===== config.mk =====
export PLATFORM = ihp-sg13g2
export DESIGN_NAME = net_frame_gen_flat
export DESIGN_NICKNAME = d
export VERILOG_FILES = /design/src/rtl/net_frame_gen_if.sv /design/src/rtl/net_frame_gen.sv /design/src/flat_wrapper.sv
export SDC_FILE = /design/constraint.sdc
export NUM_CORES = 2
export LEC_CHECK = 0
export BUFFER_PORTS_ARGS = -buffer_cell sg13g2_buf_2
export CELL_PAD_IN_SITES_DETAIL_PLACEMENT = 0
export CELL_PAD_IN_SITES_GLOBAL_PLACEMENT = 1
export CORE_AREA = 18 18 413 416
export CTS_CLUSTER_DIAMETER = 100
export DETAILED_ROUTE_END_ITERATION = 10
export DIE_AREA = 0 0 431 434
export PLACE_DENSITY = 0.89
export SYNTH_ARGS = -nofsm -noshare
export SYNTH_HDL_FRONTEND = slang
export SYNTH_SLANG_ARGS = --single-unit

===== constraint.sdc =====
create_clock -name clk -period 9.4 [get_ports clk]
set_input_delay 0.47 -clock clk [delete_from_list [all_inputs] [get_ports clk]]
set_output_delay 0.47 -clock clk [all_outputs]
set_load 0.05 [all_outputs]

===== src/rtl/net_frame_gen_if.sv =====
// net_frame_gen_if: command bus and AXI-stream beat bus for net_frame_gen.
// master = frame generator side, slave = command source / stream consumer.
interface net_frame_gen_if #(
   parameter int ROWS            = 32,
   parameter int INPUT_LENGTH    = 16,
   parameter int AXIS_KEEP_WIDTH = (ROWS * INPUT_LENGTH) / 8,
   parameter int AXIS_USER_WIDTH = 8,
   parameter int LEN_WIDTH       = 20
);
   logic                         cmd_valid;
   logic                         cmd_ready;
   logic [LEN_WIDTH-1:0]         cmd_len;
   logic [AXIS_USER_WIDTH-1:0]   cmd_tag;
   logic [INPUT_LENGTH-1:0]      cmd_seed;

   logic [ROWS*INPUT_LENGTH-1:0] net_data_in;
   logic                         net_valid_in;
   logic [AXIS_KEEP_WIDTH-1:0]   net_data_tkeep;
   logic                         net_data_tlast;
   logic [AXIS_USER_WIDTH-1:0]   net_data_tuser;
   logic                         net_tx_rdy;

   modport master (
      input  cmd_valid, cmd_len, cmd_tag, cmd_seed, net_tx_rdy,
      output cmd_ready, net_data_in, net_valid_in, net_data_tkeep,
             net_data_tlast, net_data_tuser
   );

   modport slave (
      output cmd_valid, cmd_len, cmd_tag, cmd_seed, net_tx_rdy,
      input  cmd_ready, net_data_in, net_valid_in, net_data_tkeep,
             net_data_tlast, net_data_tuser
   );
endinterface


===== src/rtl/net_frame_gen.sv =====
// net_frame_gen: AXI-stream frame source emitting counting-pattern lanes.
// Each accepted command (len, tag, seed) becomes ceil(len/64) beats; lane i of
// beat b carries seed + b*ROWS + i. Optional statistics counters are built when
// NET_FRAME_GEN_STATS_EN is defined; otherwise the counter ports read zero.
module net_frame_gen #(
   parameter int ROWS            = 32,
   parameter int INPUT_LENGTH    = 16,
   parameter int AXIS_DATA_WIDTH = 512,
   parameter int AXIS_KEEP_WIDTH = AXIS_DATA_WIDTH / 8,
   parameter int AXIS_USER_WIDTH = 8,
   parameter int LEN_WIDTH       = 20
) (
   input  logic                 clk,
   input  logic                 rst,
   net_frame_gen_if.master      bus,
   output logic                 busy,
   output logic                 len_err,
   output logic [31:0]          frame_cnt,
   output logic [31:0]          beat_cnt,
   output logic [31:0]          stall_cnt
);

   localparam int OFF_W = $clog2(AXIS_KEEP_WIDTH);

   if (ROWS * INPUT_LENGTH != AXIS_DATA_WIDTH) begin : g_width_check
      $error("ROWS*INPUT_LENGTH must equal AXIS_DATA_WIDTH");
   end

   typedef enum logic {IDLE, SEND} state_t;

   state_t                       state_q, state_d;
   logic [LEN_WIDTH-1:0]         len_q, len_d;
   logic [LEN_WIDTH-1:0]         total_q, total_d;
   logic [LEN_WIDTH-1:0]         beat_q, beat_d;
   logic [AXIS_DATA_WIDTH-1:0]   data_q, data_d;
   logic [AXIS_KEEP_WIDTH-1:0]   keep_q, keep_d;
   logic                         last_q, last_d;
   logic [AXIS_USER_WIDTH-1:0]   user_q, user_d;
   logic                         len_err_q;

   logic                         accept;
   logic                         zero_cmd;
   logic                         hs;
   logic [LEN_WIDTH-1:0]         cmd_total;
   logic                         next_is_last;

   function automatic logic [AXIS_KEEP_WIDTH-1:0] last_keep(input logic [LEN_WIDTH-1:0] len);
      logic [OFF_W-1:0] rem;
      rem = len[OFF_W-1:0];
      if (rem == '0) return '1;
      return (AXIS_KEEP_WIDTH'(1) << rem) - AXIS_KEEP_WIDTH'(1);
   endfunction

   assign accept       = (state_q == IDLE) && bus.cmd_valid && (bus.cmd_len != '0);
   assign zero_cmd     = (state_q == IDLE) && bus.cmd_valid && (bus.cmd_len == '0);
   assign hs           = (state_q == SEND) && bus.net_tx_rdy;
   assign cmd_total    = (bus.cmd_len >> OFF_W) + LEN_WIDTH'(|bus.cmd_len[OFF_W-1:0]);
   assign next_is_last = (beat_q + LEN_WIDTH'(2)) == total_q;

   // State register
   always_ff @(posedge clk or posedge rst) begin
      if (rst) state_q <= IDLE;
      else     state_q <= state_d;
   end

   // Next-state: start on a non-empty command, finish on the last-beat handshake
   always_comb begin
      state_d = state_q;
      case (state_q)
         IDLE:    if (accept)      state_d = SEND;
         SEND:    if (hs && last_q) state_d = IDLE;
         default:                  state_d = IDLE;
      endcase
   end

   // FSM outputs; cmd_ready is gated by rst so it reads low throughout reset
   always_comb begin
      bus.cmd_ready    = (state_q == IDLE) && !rst;
      bus.net_valid_in = (state_q == SEND);
      busy             = (state_q == SEND);
   end

   // Beat datapath: load beat 0 on accept, step every lane by ROWS per handshake
   always_comb begin
      len_d   = len_q;
      total_d = total_q;
      beat_d  = beat_q;
      data_d  = data_q;
      keep_d  = keep_q;
      last_d  = last_q;
      user_d  = user_q;
      if (accept) begin
         len_d   = bus.cmd_len;
         total_d = cmd_total;
         beat_d  = '0;
         user_d  = bus.cmd_tag;
         last_d  = (cmd_total == LEN_WIDTH'(1));
         keep_d  = (cmd_total == LEN_WIDTH'(1)) ? last_keep(bus.cmd_len) : '1;
         for (int unsigned i = 0; i < ROWS; i++)
            data_d[i*INPUT_LENGTH +: INPUT_LENGTH] = bus.cmd_seed + INPUT_LENGTH'(i);
      end else if (hs) begin
         if (last_q) begin
            last_d = 1'b0;
         end else begin
            beat_d = beat_q + LEN_WIDTH'(1);
            last_d = next_is_last;
            keep_d = next_is_last ? last_keep(len_q) : '1;
            for (int unsigned i = 0; i < ROWS; i++)
               data_d[i*INPUT_LENGTH +: INPUT_LENGTH] =
                  data_q[i*INPUT_LENGTH +: INPUT_LENGTH] + INPUT_LENGTH'(ROWS);
         end
      end
   end

   // Datapath registers and the zero-length error pulse
   always_ff @(posedge clk or posedge rst) begin
      if (rst) begin
         len_q     <= '0;
         total_q   <= '0;
         beat_q    <= '0;
         data_q    <= '0;
         keep_q    <= '0;
         last_q    <= 1'b0;
         user_q    <= '0;
         len_err_q <= 1'b0;
      end else begin
         len_q     <= len_d;
         total_q   <= total_d;
         beat_q    <= beat_d;
         data_q    <= data_d;
         keep_q    <= keep_d;
         last_q    <= last_d;
         user_q    <= user_d;
         len_err_q <= zero_cmd;
      end
   end

   assign bus.net_data_in    = data_q;
   assign bus.net_data_tkeep = keep_q;
   assign bus.net_data_tlast = last_q;
   assign bus.net_data_tuser = user_q;
   assign len_err            = len_err_q;

`ifdef NET_FRAME_GEN_STATS_EN
   logic [31:0] frame_cnt_q, beat_cnt_q, stall_cnt_q;

   // Free-running statistics, wrapping at 2^32, cleared only by reset
   always_ff @(posedge clk or posedge rst) begin
      if (rst) begin
         frame_cnt_q <= '0;
         beat_cnt_q  <= '0;
         stall_cnt_q <= '0;
      end else begin
         if (hs && last_q)                        frame_cnt_q <= frame_cnt_q + 32'd1;
         if (hs)                                  beat_cnt_q  <= beat_cnt_q + 32'd1;
         if ((state_q == SEND) && !bus.net_tx_rdy) stall_cnt_q <= stall_cnt_q + 32'd1;
      end
   end

   assign frame_cnt = frame_cnt_q;
   assign beat_cnt  = beat_cnt_q;
   assign stall_cnt = stall_cnt_q;
`else
   assign frame_cnt = '0;
   assign beat_cnt  = '0;
   assign stall_cnt = '0;
`endif

endmodule


===== src/flat_wrapper.sv =====
// flat-port wrapper written by rule: the top's interface ports become plain ports
module net_frame_gen_flat 
#(
   parameter int ROWS            = 32,
   parameter int INPUT_LENGTH    = 16,
   parameter int AXIS_DATA_WIDTH = 512,
   parameter int AXIS_KEEP_WIDTH = AXIS_DATA_WIDTH / 8,
   parameter int AXIS_USER_WIDTH = 8,
   parameter int LEN_WIDTH       = 20
)
  (clk, rst, busy, len_err, frame_cnt, beat_cnt, stall_cnt, bus_cmd_valid, bus_cmd_len, bus_cmd_tag, bus_cmd_seed, bus_net_tx_rdy, bus_cmd_ready, bus_net_data_in, bus_net_valid_in, bus_net_data_tkeep, bus_net_data_tlast, bus_net_data_tuser);
  net_frame_gen_if #(.ROWS(ROWS), .INPUT_LENGTH(INPUT_LENGTH), .AXIS_KEEP_WIDTH(AXIS_KEEP_WIDTH), .AXIS_USER_WIDTH(AXIS_USER_WIDTH), .LEN_WIDTH(LEN_WIDTH)) bus_i ();
  input  logic clk;
  input  logic rst;
  output logic busy;
  output logic len_err;
  output logic [31:0] frame_cnt;
  output logic [31:0] beat_cnt;
  output logic [31:0] stall_cnt;
  input wire logic [$bits(bus_i.cmd_valid)-1:0] bus_cmd_valid;
  input wire logic [$bits(bus_i.cmd_len)-1:0] bus_cmd_len;
  input wire logic [$bits(bus_i.cmd_tag)-1:0] bus_cmd_tag;
  input wire logic [$bits(bus_i.cmd_seed)-1:0] bus_cmd_seed;
  input wire logic [$bits(bus_i.net_tx_rdy)-1:0] bus_net_tx_rdy;
  output wire logic [$bits(bus_i.cmd_ready)-1:0] bus_cmd_ready;
  output wire logic [$bits(bus_i.net_data_in)-1:0] bus_net_data_in;
  output wire logic [$bits(bus_i.net_valid_in)-1:0] bus_net_valid_in;
  output wire logic [$bits(bus_i.net_data_tkeep)-1:0] bus_net_data_tkeep;
  output wire logic [$bits(bus_i.net_data_tlast)-1:0] bus_net_data_tlast;
  output wire logic [$bits(bus_i.net_data_tuser)-1:0] bus_net_data_tuser;
  assign bus_i.cmd_valid = bus_cmd_valid;
  assign bus_i.cmd_len = bus_cmd_len;
  assign bus_i.cmd_tag = bus_cmd_tag;
  assign bus_i.cmd_seed = bus_cmd_seed;
  assign bus_i.net_tx_rdy = bus_net_tx_rdy;
  assign bus_cmd_ready = bus_i.cmd_ready;
  assign bus_net_data_in = bus_i.net_data_in;
  assign bus_net_valid_in = bus_i.net_valid_in;
  assign bus_net_data_tkeep = bus_i.net_data_tkeep;
  assign bus_net_data_tlast = bus_i.net_data_tlast;
  assign bus_net_data_tuser = bus_i.net_data_tuser;
  net_frame_gen #(.ROWS(ROWS), .INPUT_LENGTH(INPUT_LENGTH), .AXIS_DATA_WIDTH(AXIS_DATA_WIDTH), .AXIS_KEEP_WIDTH(AXIS_KEEP_WIDTH), .AXIS_USER_WIDTH(AXIS_USER_WIDTH), .LEN_WIDTH(LEN_WIDTH)) u_core (.clk(clk), .rst(rst), .bus(bus_i), .busy(busy), .len_err(len_err), .frame_cnt(frame_cnt), .beat_cnt(beat_cnt), .stall_cnt(stall_cnt));
endmodule

After elaboration in Yosys (flattened, before gate mapping)
Index checks and enable logic that the tools add are counted.
{ "classes": {"n_shift": 2, "n_bitwise": 1, "n_eq_ne": 3, "n_lt_le_gt_ge": 0, "n_mux": 27, "div_mod_pow": 0, "add_sub_neg": 68, "n_mul": 0, "reduce_logical": 14} }
{ "op_table": {"columns": ["operator", "n"], "rows": [
  ["$mux W512", 3],
  ["$mux W64", 9],
  ["$add A16 B6 Y16 const B", 32],
  ["$add A16 B5 Y16 const B", 16],
  ["$add A16 B4 Y16 const B", 8],
  ["$shl A1 B6 Y64 const A", 2],
  ["$sub A64 B2 Y64 const B", 2],
  ["$add A16 B3 Y16 const B", 4],
  ["$mux W20", 3],
  ["$add A16 B2 Y16 const B", 2],
  ["$add A20 B1 Y20 const B", 1],
  ["$add A20 B2 Y20 const B", 1],
  ["$eq A20 B1 Y1 const B", 1],
  ["$eq A20 B20 Y1", 1],
  ["$logic_not A20 Y1", 1],
  ["$reduce_bool A20 Y1", 1],
  ["$add A16 B1 Y16 const B", 1],
  ["$add A14 B1 Y15", 1],
  ["$logic_not A6 Y1", 2],
  ["$mux W1", 11],
  ["$logic_and A1 B1 Y1", 6],
  ["$reduce_or A6 Y1", 1],
  ["$ne A2 B2 Y1 const B", 1],
  ["$pmux W1 S2", 1],
  ["other kinds (4)", 4]
]} }
{ "totals": {"rom_bits": 0, "ram_bits": 0, "wordCells": 124, "out_inout_bits": 685, "latchBits": 0, "mem_count": 0, "ff_bits": 633} }

Logic depth before layout (Yosys ltp)
{ "depth": {"word_depth": 10, "mapped_depth": 13} }

Least setup slack after synthesis
OpenSTA, ideal clock, no wires.
{ "synth_timing": {"kind": "input to register", "startpoint": "input bus_cmd_len[13]", "endpoint": "register u_core.keep_q[6], in the netlist u_core.bus.net_data_tkeep[6]", "t_required_ns": 9.277, "setup_time_ns": 0.123, "path_slack_ns": 7.512, "cell_stages": 12, "n_path_buf": 5, "t_arrival_ns": 1.764, "path_cell_list": "buf_2 > nor4_2 > and4_1 > buf_2 > a21oi_2 > nor4_2 > buf_2 > nand4_1 > buf_4 > buf_8 > nor3_2 > o21ai_1"} }
{ "synth_between": {"elab_chain_cells": 4, "word_cells_on_any_way": 9, "classes_between": "add/sub (1); eq/ne (2); mux (2); reduce/logical (4)"} }
{ "synth_rtl": {"columns": ["item", "line_no", "text"], "rows": [
  ["start, declared", "flat_wrapper.sv:21", "input wire logic [$bits(bus_i.cmd_len)-1:0] bus_cmd_len;"],
  ["$add A14 B1 Y15 / $reduce_bool A20 Y1 (equally long branches)", "net_frame_gen.sv:57, net_frame_gen.sv:54", null],
  ["$eq A20 B1 Y1 / $logic_and A1 B1 Y1 (equally long branches)", "net_frame_gen.sv:98, net_frame_gen.sv:54", null],
  ["$mux W64 (tied with other cells)", "net_frame_gen.sv:98", "keep_d = (cmd_total == LEN_WIDTH'(1)) ? last_keep(bus.cmd_len) : '1;"],
  ["$mux W64 / $reduce_and A2 Y1 (equally long branches)", null, null],
  ["end signal, assigned", "net_frame_gen.sv:131", "keep_q <= keep_d;"],
  ["end, declared", "net_frame_gen.sv:36", "logic [AXIS_KEEP_WIDTH-1:0] keep_q, keep_d;"]
]} }
Several ways; a longest one is shown, not always the timed one.
A chain may end at the register's enable or synchronous reset.

Worst setup path after layout
{ "layout_timing": {"startpoint": "input bus_cmd_len[13]", "endpoint": "register u_core.data_q[122], in the netlist u_core.bus.net_data_in[122]"} }
{ "layout_between": {"elab_chain_cells": 4, "word_cells_on_any_way": 6, "classes_between": "eq/ne (1); mux (1); reduce/logical (4)"} }
{ "layout_rtl": {"columns": ["item", "line_no", "text"], "rows": [
  ["$reduce_bool A20 Y1 (*)", "net_frame_gen.sv:54", "assign accept = (state_q == IDLE) && bus.cmd_valid && (bus.cmd_len != '0);"],
  ["$logic_and A1 B1 Y1 (*)", "net_frame_gen.sv:54", null],
  ["$ne A2 B2 Y1 (no source line) / $reduce_bool A2 Y1 (equally long branches)", null, null],
  ["$reduce_and A2 Y1 (no source line)", null, null],
  ["end signal, assigned", "net_frame_gen.sv:130", "data_q <= data_d;"],
  ["end, declared", "net_frame_gen.sv:35", "logic [AXIS_DATA_WIDTH-1:0] data_q, data_d;"]
]} }
Mark *: on every way between the ends. The rest lies on a longest branch, timed or not.

==> run summary <==
Vias per cell: 6.79
Crit-path max FO: 8
Post-CTS Resized: 0
CTS Buf Count: 86
Final min period: 2950 ps
IO Port Bufs: 636
Row cnt: 105
Total die area: 187000 sq um
Multi-input gate area: 29900 sq um
Vias in the first global route: 31979
CP most frequent cell: buf_1
Starting Density: 0.396
First-pass GRT wire length: 274000 microns
Final Slew Violations: 0
Final RePlAce weighted congestion: 0.608
Clock-pin slew on the worst setup and hold paths: 20 ps
Crit-path max cell delay: 310 ps
Max Used Layer: Metal5
Clock network power share: 0.188
Area grow syn2layout: 14.2%
Reg power frac: 0.412
#FFs+latches synth: 530
Sequential fraction of the synthesis area: 0.419
H-tree levels: 4
RSZ-0062 raised after global routing: false
Latest clock arrival within the worst-skew pair: 360 ps
Max_slew headroom: 0.744
Max-fanout violation count: 1
FMAX: 0.339 GHz
Startpoint Class: input port
Metal4 wire length: 15600 microns
CP cell instances: buf_2, nor4_2, and4_1, a21o_1, buf_1, buf_1, buf_1, buf_1, buf_1, buf_1, buf_1, buf_1, buf_1, nand2_1, o21ai_1
GRT Total Usage: 0.132
Post-CTS Setup Bufs: 0
Final WL: 198000 microns
Grt ovf: 0
Static leakage: 5740 nW
Worst Tran Pin Value: 642 ps
Syn Area/Cell: 14.5 sq um
Tapcells: 0
Cells after DPL: 4786
Clk buf depth: 3
Unique cell type count in the Yosys netlist: 35
Number of max-cap violations: 0
Final std cells w/o fill: 4891
Synth warnings: 1
Status: complete, but fails checks
Final Hold Vio Count: 0
Die Span Y: 434 microns
Failing checks: fanout limit
Worst min-delay path class: register to register
Root Buffer: buf_16
Final hold slack: 283 ps
Core outline area: 157000 sq um
Sw frac: 0.407
Int Power: 0.00724 W
DRC Markers: 0
Clk_skew: 43.6 ps
Antenna violations before repair: 0
Period utilization: 0.314
Drt first pass iters: 5
Logic pwr share: 0.399
Antenna fix cells: 0
Die X: 431 microns
Final antenna-violating net count: 0
I/O pin total: 733
Pwr dens: 173 nW/um^2
Critical Path End Type: register
Hold-fix buffers, CTS: 0
Largest net degree at the start of global routing: 17
WL Metal2: 91200 microns
CTS Sinks: 530
Fillers: 9474
Synthesized area: 62000 sq um
Dpl hpwl: 163000 microns
WL/cell: 40.5 microns
Vias: 33201
1st-iter DRT viols: 3253
Fraction of layout cells with a size suffix above 1: 0.166
P_sw: 0.00498 W
Required time of the critical path: 9620 ps
Final #Nets: 4922
Worst EP arrival: 3180 ps
Peak supply drop: 6.50 mV
Worst R2R Setup Slack: 6470 ps
Area taken by flip-flops and latches: 26000 sq um
Syn Inst Count: 4282
CTS tree: done
Worst path slowest cell: and4_1
DR WL Metal3: 90200 microns
Leading register cell type out of synthesis: dfrbpq_1
Setup TNS: 0 ps
Final setup viols: 0
Crit path kind: input port to register
==> worst max-delay path: cells and delay by family <==
kind | cells | cell delay, ps
buffers and inverters | 10 | 1840
and+or+nand+nor | 3 | 570
AOI/OAI and AO/OA | 2 | 280
==> synth_stat cells (27+ instances only) <==
master | count | area share
nand2_1 | 537 | 0.063
buf_2 | 72 | 0.011
nor2_1 | 328 | 0.038
a221oi_1 | 47 | 0.011
buf_1 | 554 | 0.065
a21oi_1 | 229 | 0.033
and3_1 | 27 | 0.0055
o21ai_1 | 480 | 0.070
a21o_1 | 61 | 0.012
inv_1 | 153 | 0.013
and4_1 | 27 | 0.0063
nor3_2 | 46 | 0.012
or2_1 | 39 | 0.0057
dfrbpq_1 | 530 | 0.42
nor3_1 | 123 | 0.018
xor2_1 | 216 | 0.051
xnor2_1 | 332 | 0.078
nand4_1 | 72 | 0.013
and2_1 | 65 | 0.0095
nand3_1 | 147 | 0.021
==> power groups by stage <==
| stage | sequential, W | clock (W) | combinational, W |
|---|---|---|---|
| floorplan | 0.00633 | 0 | 0.00197 |
| global placement | 0.00502 | 0 | 0.00479 |
| detailed placement | 0.00503 | 0 | 0.00484 |
| CTS | 0.00502 | 0.00229 | 0.00486 |
| global route | 0.00512 | 0.00239 | 0.00514 |
| finish | 0.00504 | 0.00230 | 0.00488 |
==> registers in the layout, summed over array words and instances, names as in the netlist <==
register	flops
u_core.total_q	15
u_core.bus.net_valid_in	1
u_core.bus.net_data_tkeep	64
u_core.len_err	1
u_core.bus.net_data_in	414
u_core.beat_q	20
u_core.bus.net_data_tuser	8
u_core.len_q	6
u_core.bus.net_data_tlast	1
==> cells in the final DEF, fill, tap and decap left out, types with 5 or more instances in the layout <==
| master | n |
|---|---|
| nor3_2 | 46 |
| or2_1 | 39 |
| nand4_1 | 72 |
| buf_16 | 99 |
| a21oi_1 | 229 |
| tielo | 96 |
| nand2b_1 | 26 |
| buf_2 | 636 |
| and4_1 | 27 |
| and3_1 | 27 |
| buf_1 | 435 |
| o21ai_1 | 480 |
| mux2_1 | 26 |
| xor2_1 | 216 |
| xnor2_1 | 332 |
| a22oi_1 | 17 |
| and2_1 | 65 |
| a21o_1 | 61 |
| or3_1 | 6 |
| nor4_2 | 16 |
| nand2_1 | 537 |
| nor3_1 | 123 |
| nor4_1 | 23 |
| nor2_1 | 328 |
| nand3b_1 | 5 |
| dfrbpq_1 | 530 |
| inv_1 | 155 |
| a21oi_2 | 8 |
| a221oi_1 | 47 |
| nor2b_1 | 26 |
| nand3_1 | 147 |
==> path summary, 6_finish.rpt <==
check	startpoint	endpoint	cells after the start
min reg2reg	u_core.bus.net_data_in[4]$_DFFE_PP0P_	u_core.bus.net_data_in[4]$_DFFE_PP0P_	2
max reg2reg	u_core.beat_q[2]$_DFFE_PP0P_	u_core.bus.net_data_tkeep[22]$_DFFE_PP0P_	10
max in group asynchronous	rst	u_core.bus.net_data_in[475]$_DFFE_PP0P_	9
min	u_core.bus.net_data_in[4]$_DFFE_PP0P_	u_core.bus.net_data_in[4]$_DFFE_PP0P_	2
max	bus_cmd_len[13]	u_core.bus.net_data_in[122]$_DFFE_PP0P_	15
min in group asynchronous	rst	u_core.bus.net_data_in[450]$_DFFE_PP0P_	2
==> layout make-up <==
cell class	count	share of cell area
Tie cell	96	0.00984
Clock inverter	5	0.000487
Sequential cell	530	0.367
Clock buffer	100	0.0637
Multi-Input combinational cell	2936	0.422
Timing Repair Buffer	1071	0.126
Inverter	153	0.0118
==> metrics by stage <==
stage	setup slack (ps)	util	instance area, sq um	total power [W]
final	6450	0.452	70800	0.0122
after global routing	6230	0.452	70800	0.0126
after CTS	6540	0.452	70800	0.0122
after detailed placement	6140	0.423	66300	0.00987
after global placement	6210	0.423	66300	0.00981
after floorplan	4250	-	62700	0.00830
==> layer usage <==
metal,up-vias,global-route usage
Metal1,15425,-
Metal4,100,0.0112
Metal2,15927,0.308
Metal5,-,0.00175
Metal3,1749,0.216
==> cells by family after synthesis <==
kind of cell	count (synthesis)	share of synthesized area
other cells	1	0.000117
compound gates	842	0.132
mux	26	0.00760
flops	530	0.419
buf+inv	815	0.100
simple gates	1520	0.213
xor+xnor	548	0.128
Power figures use the tool's default switching activity.
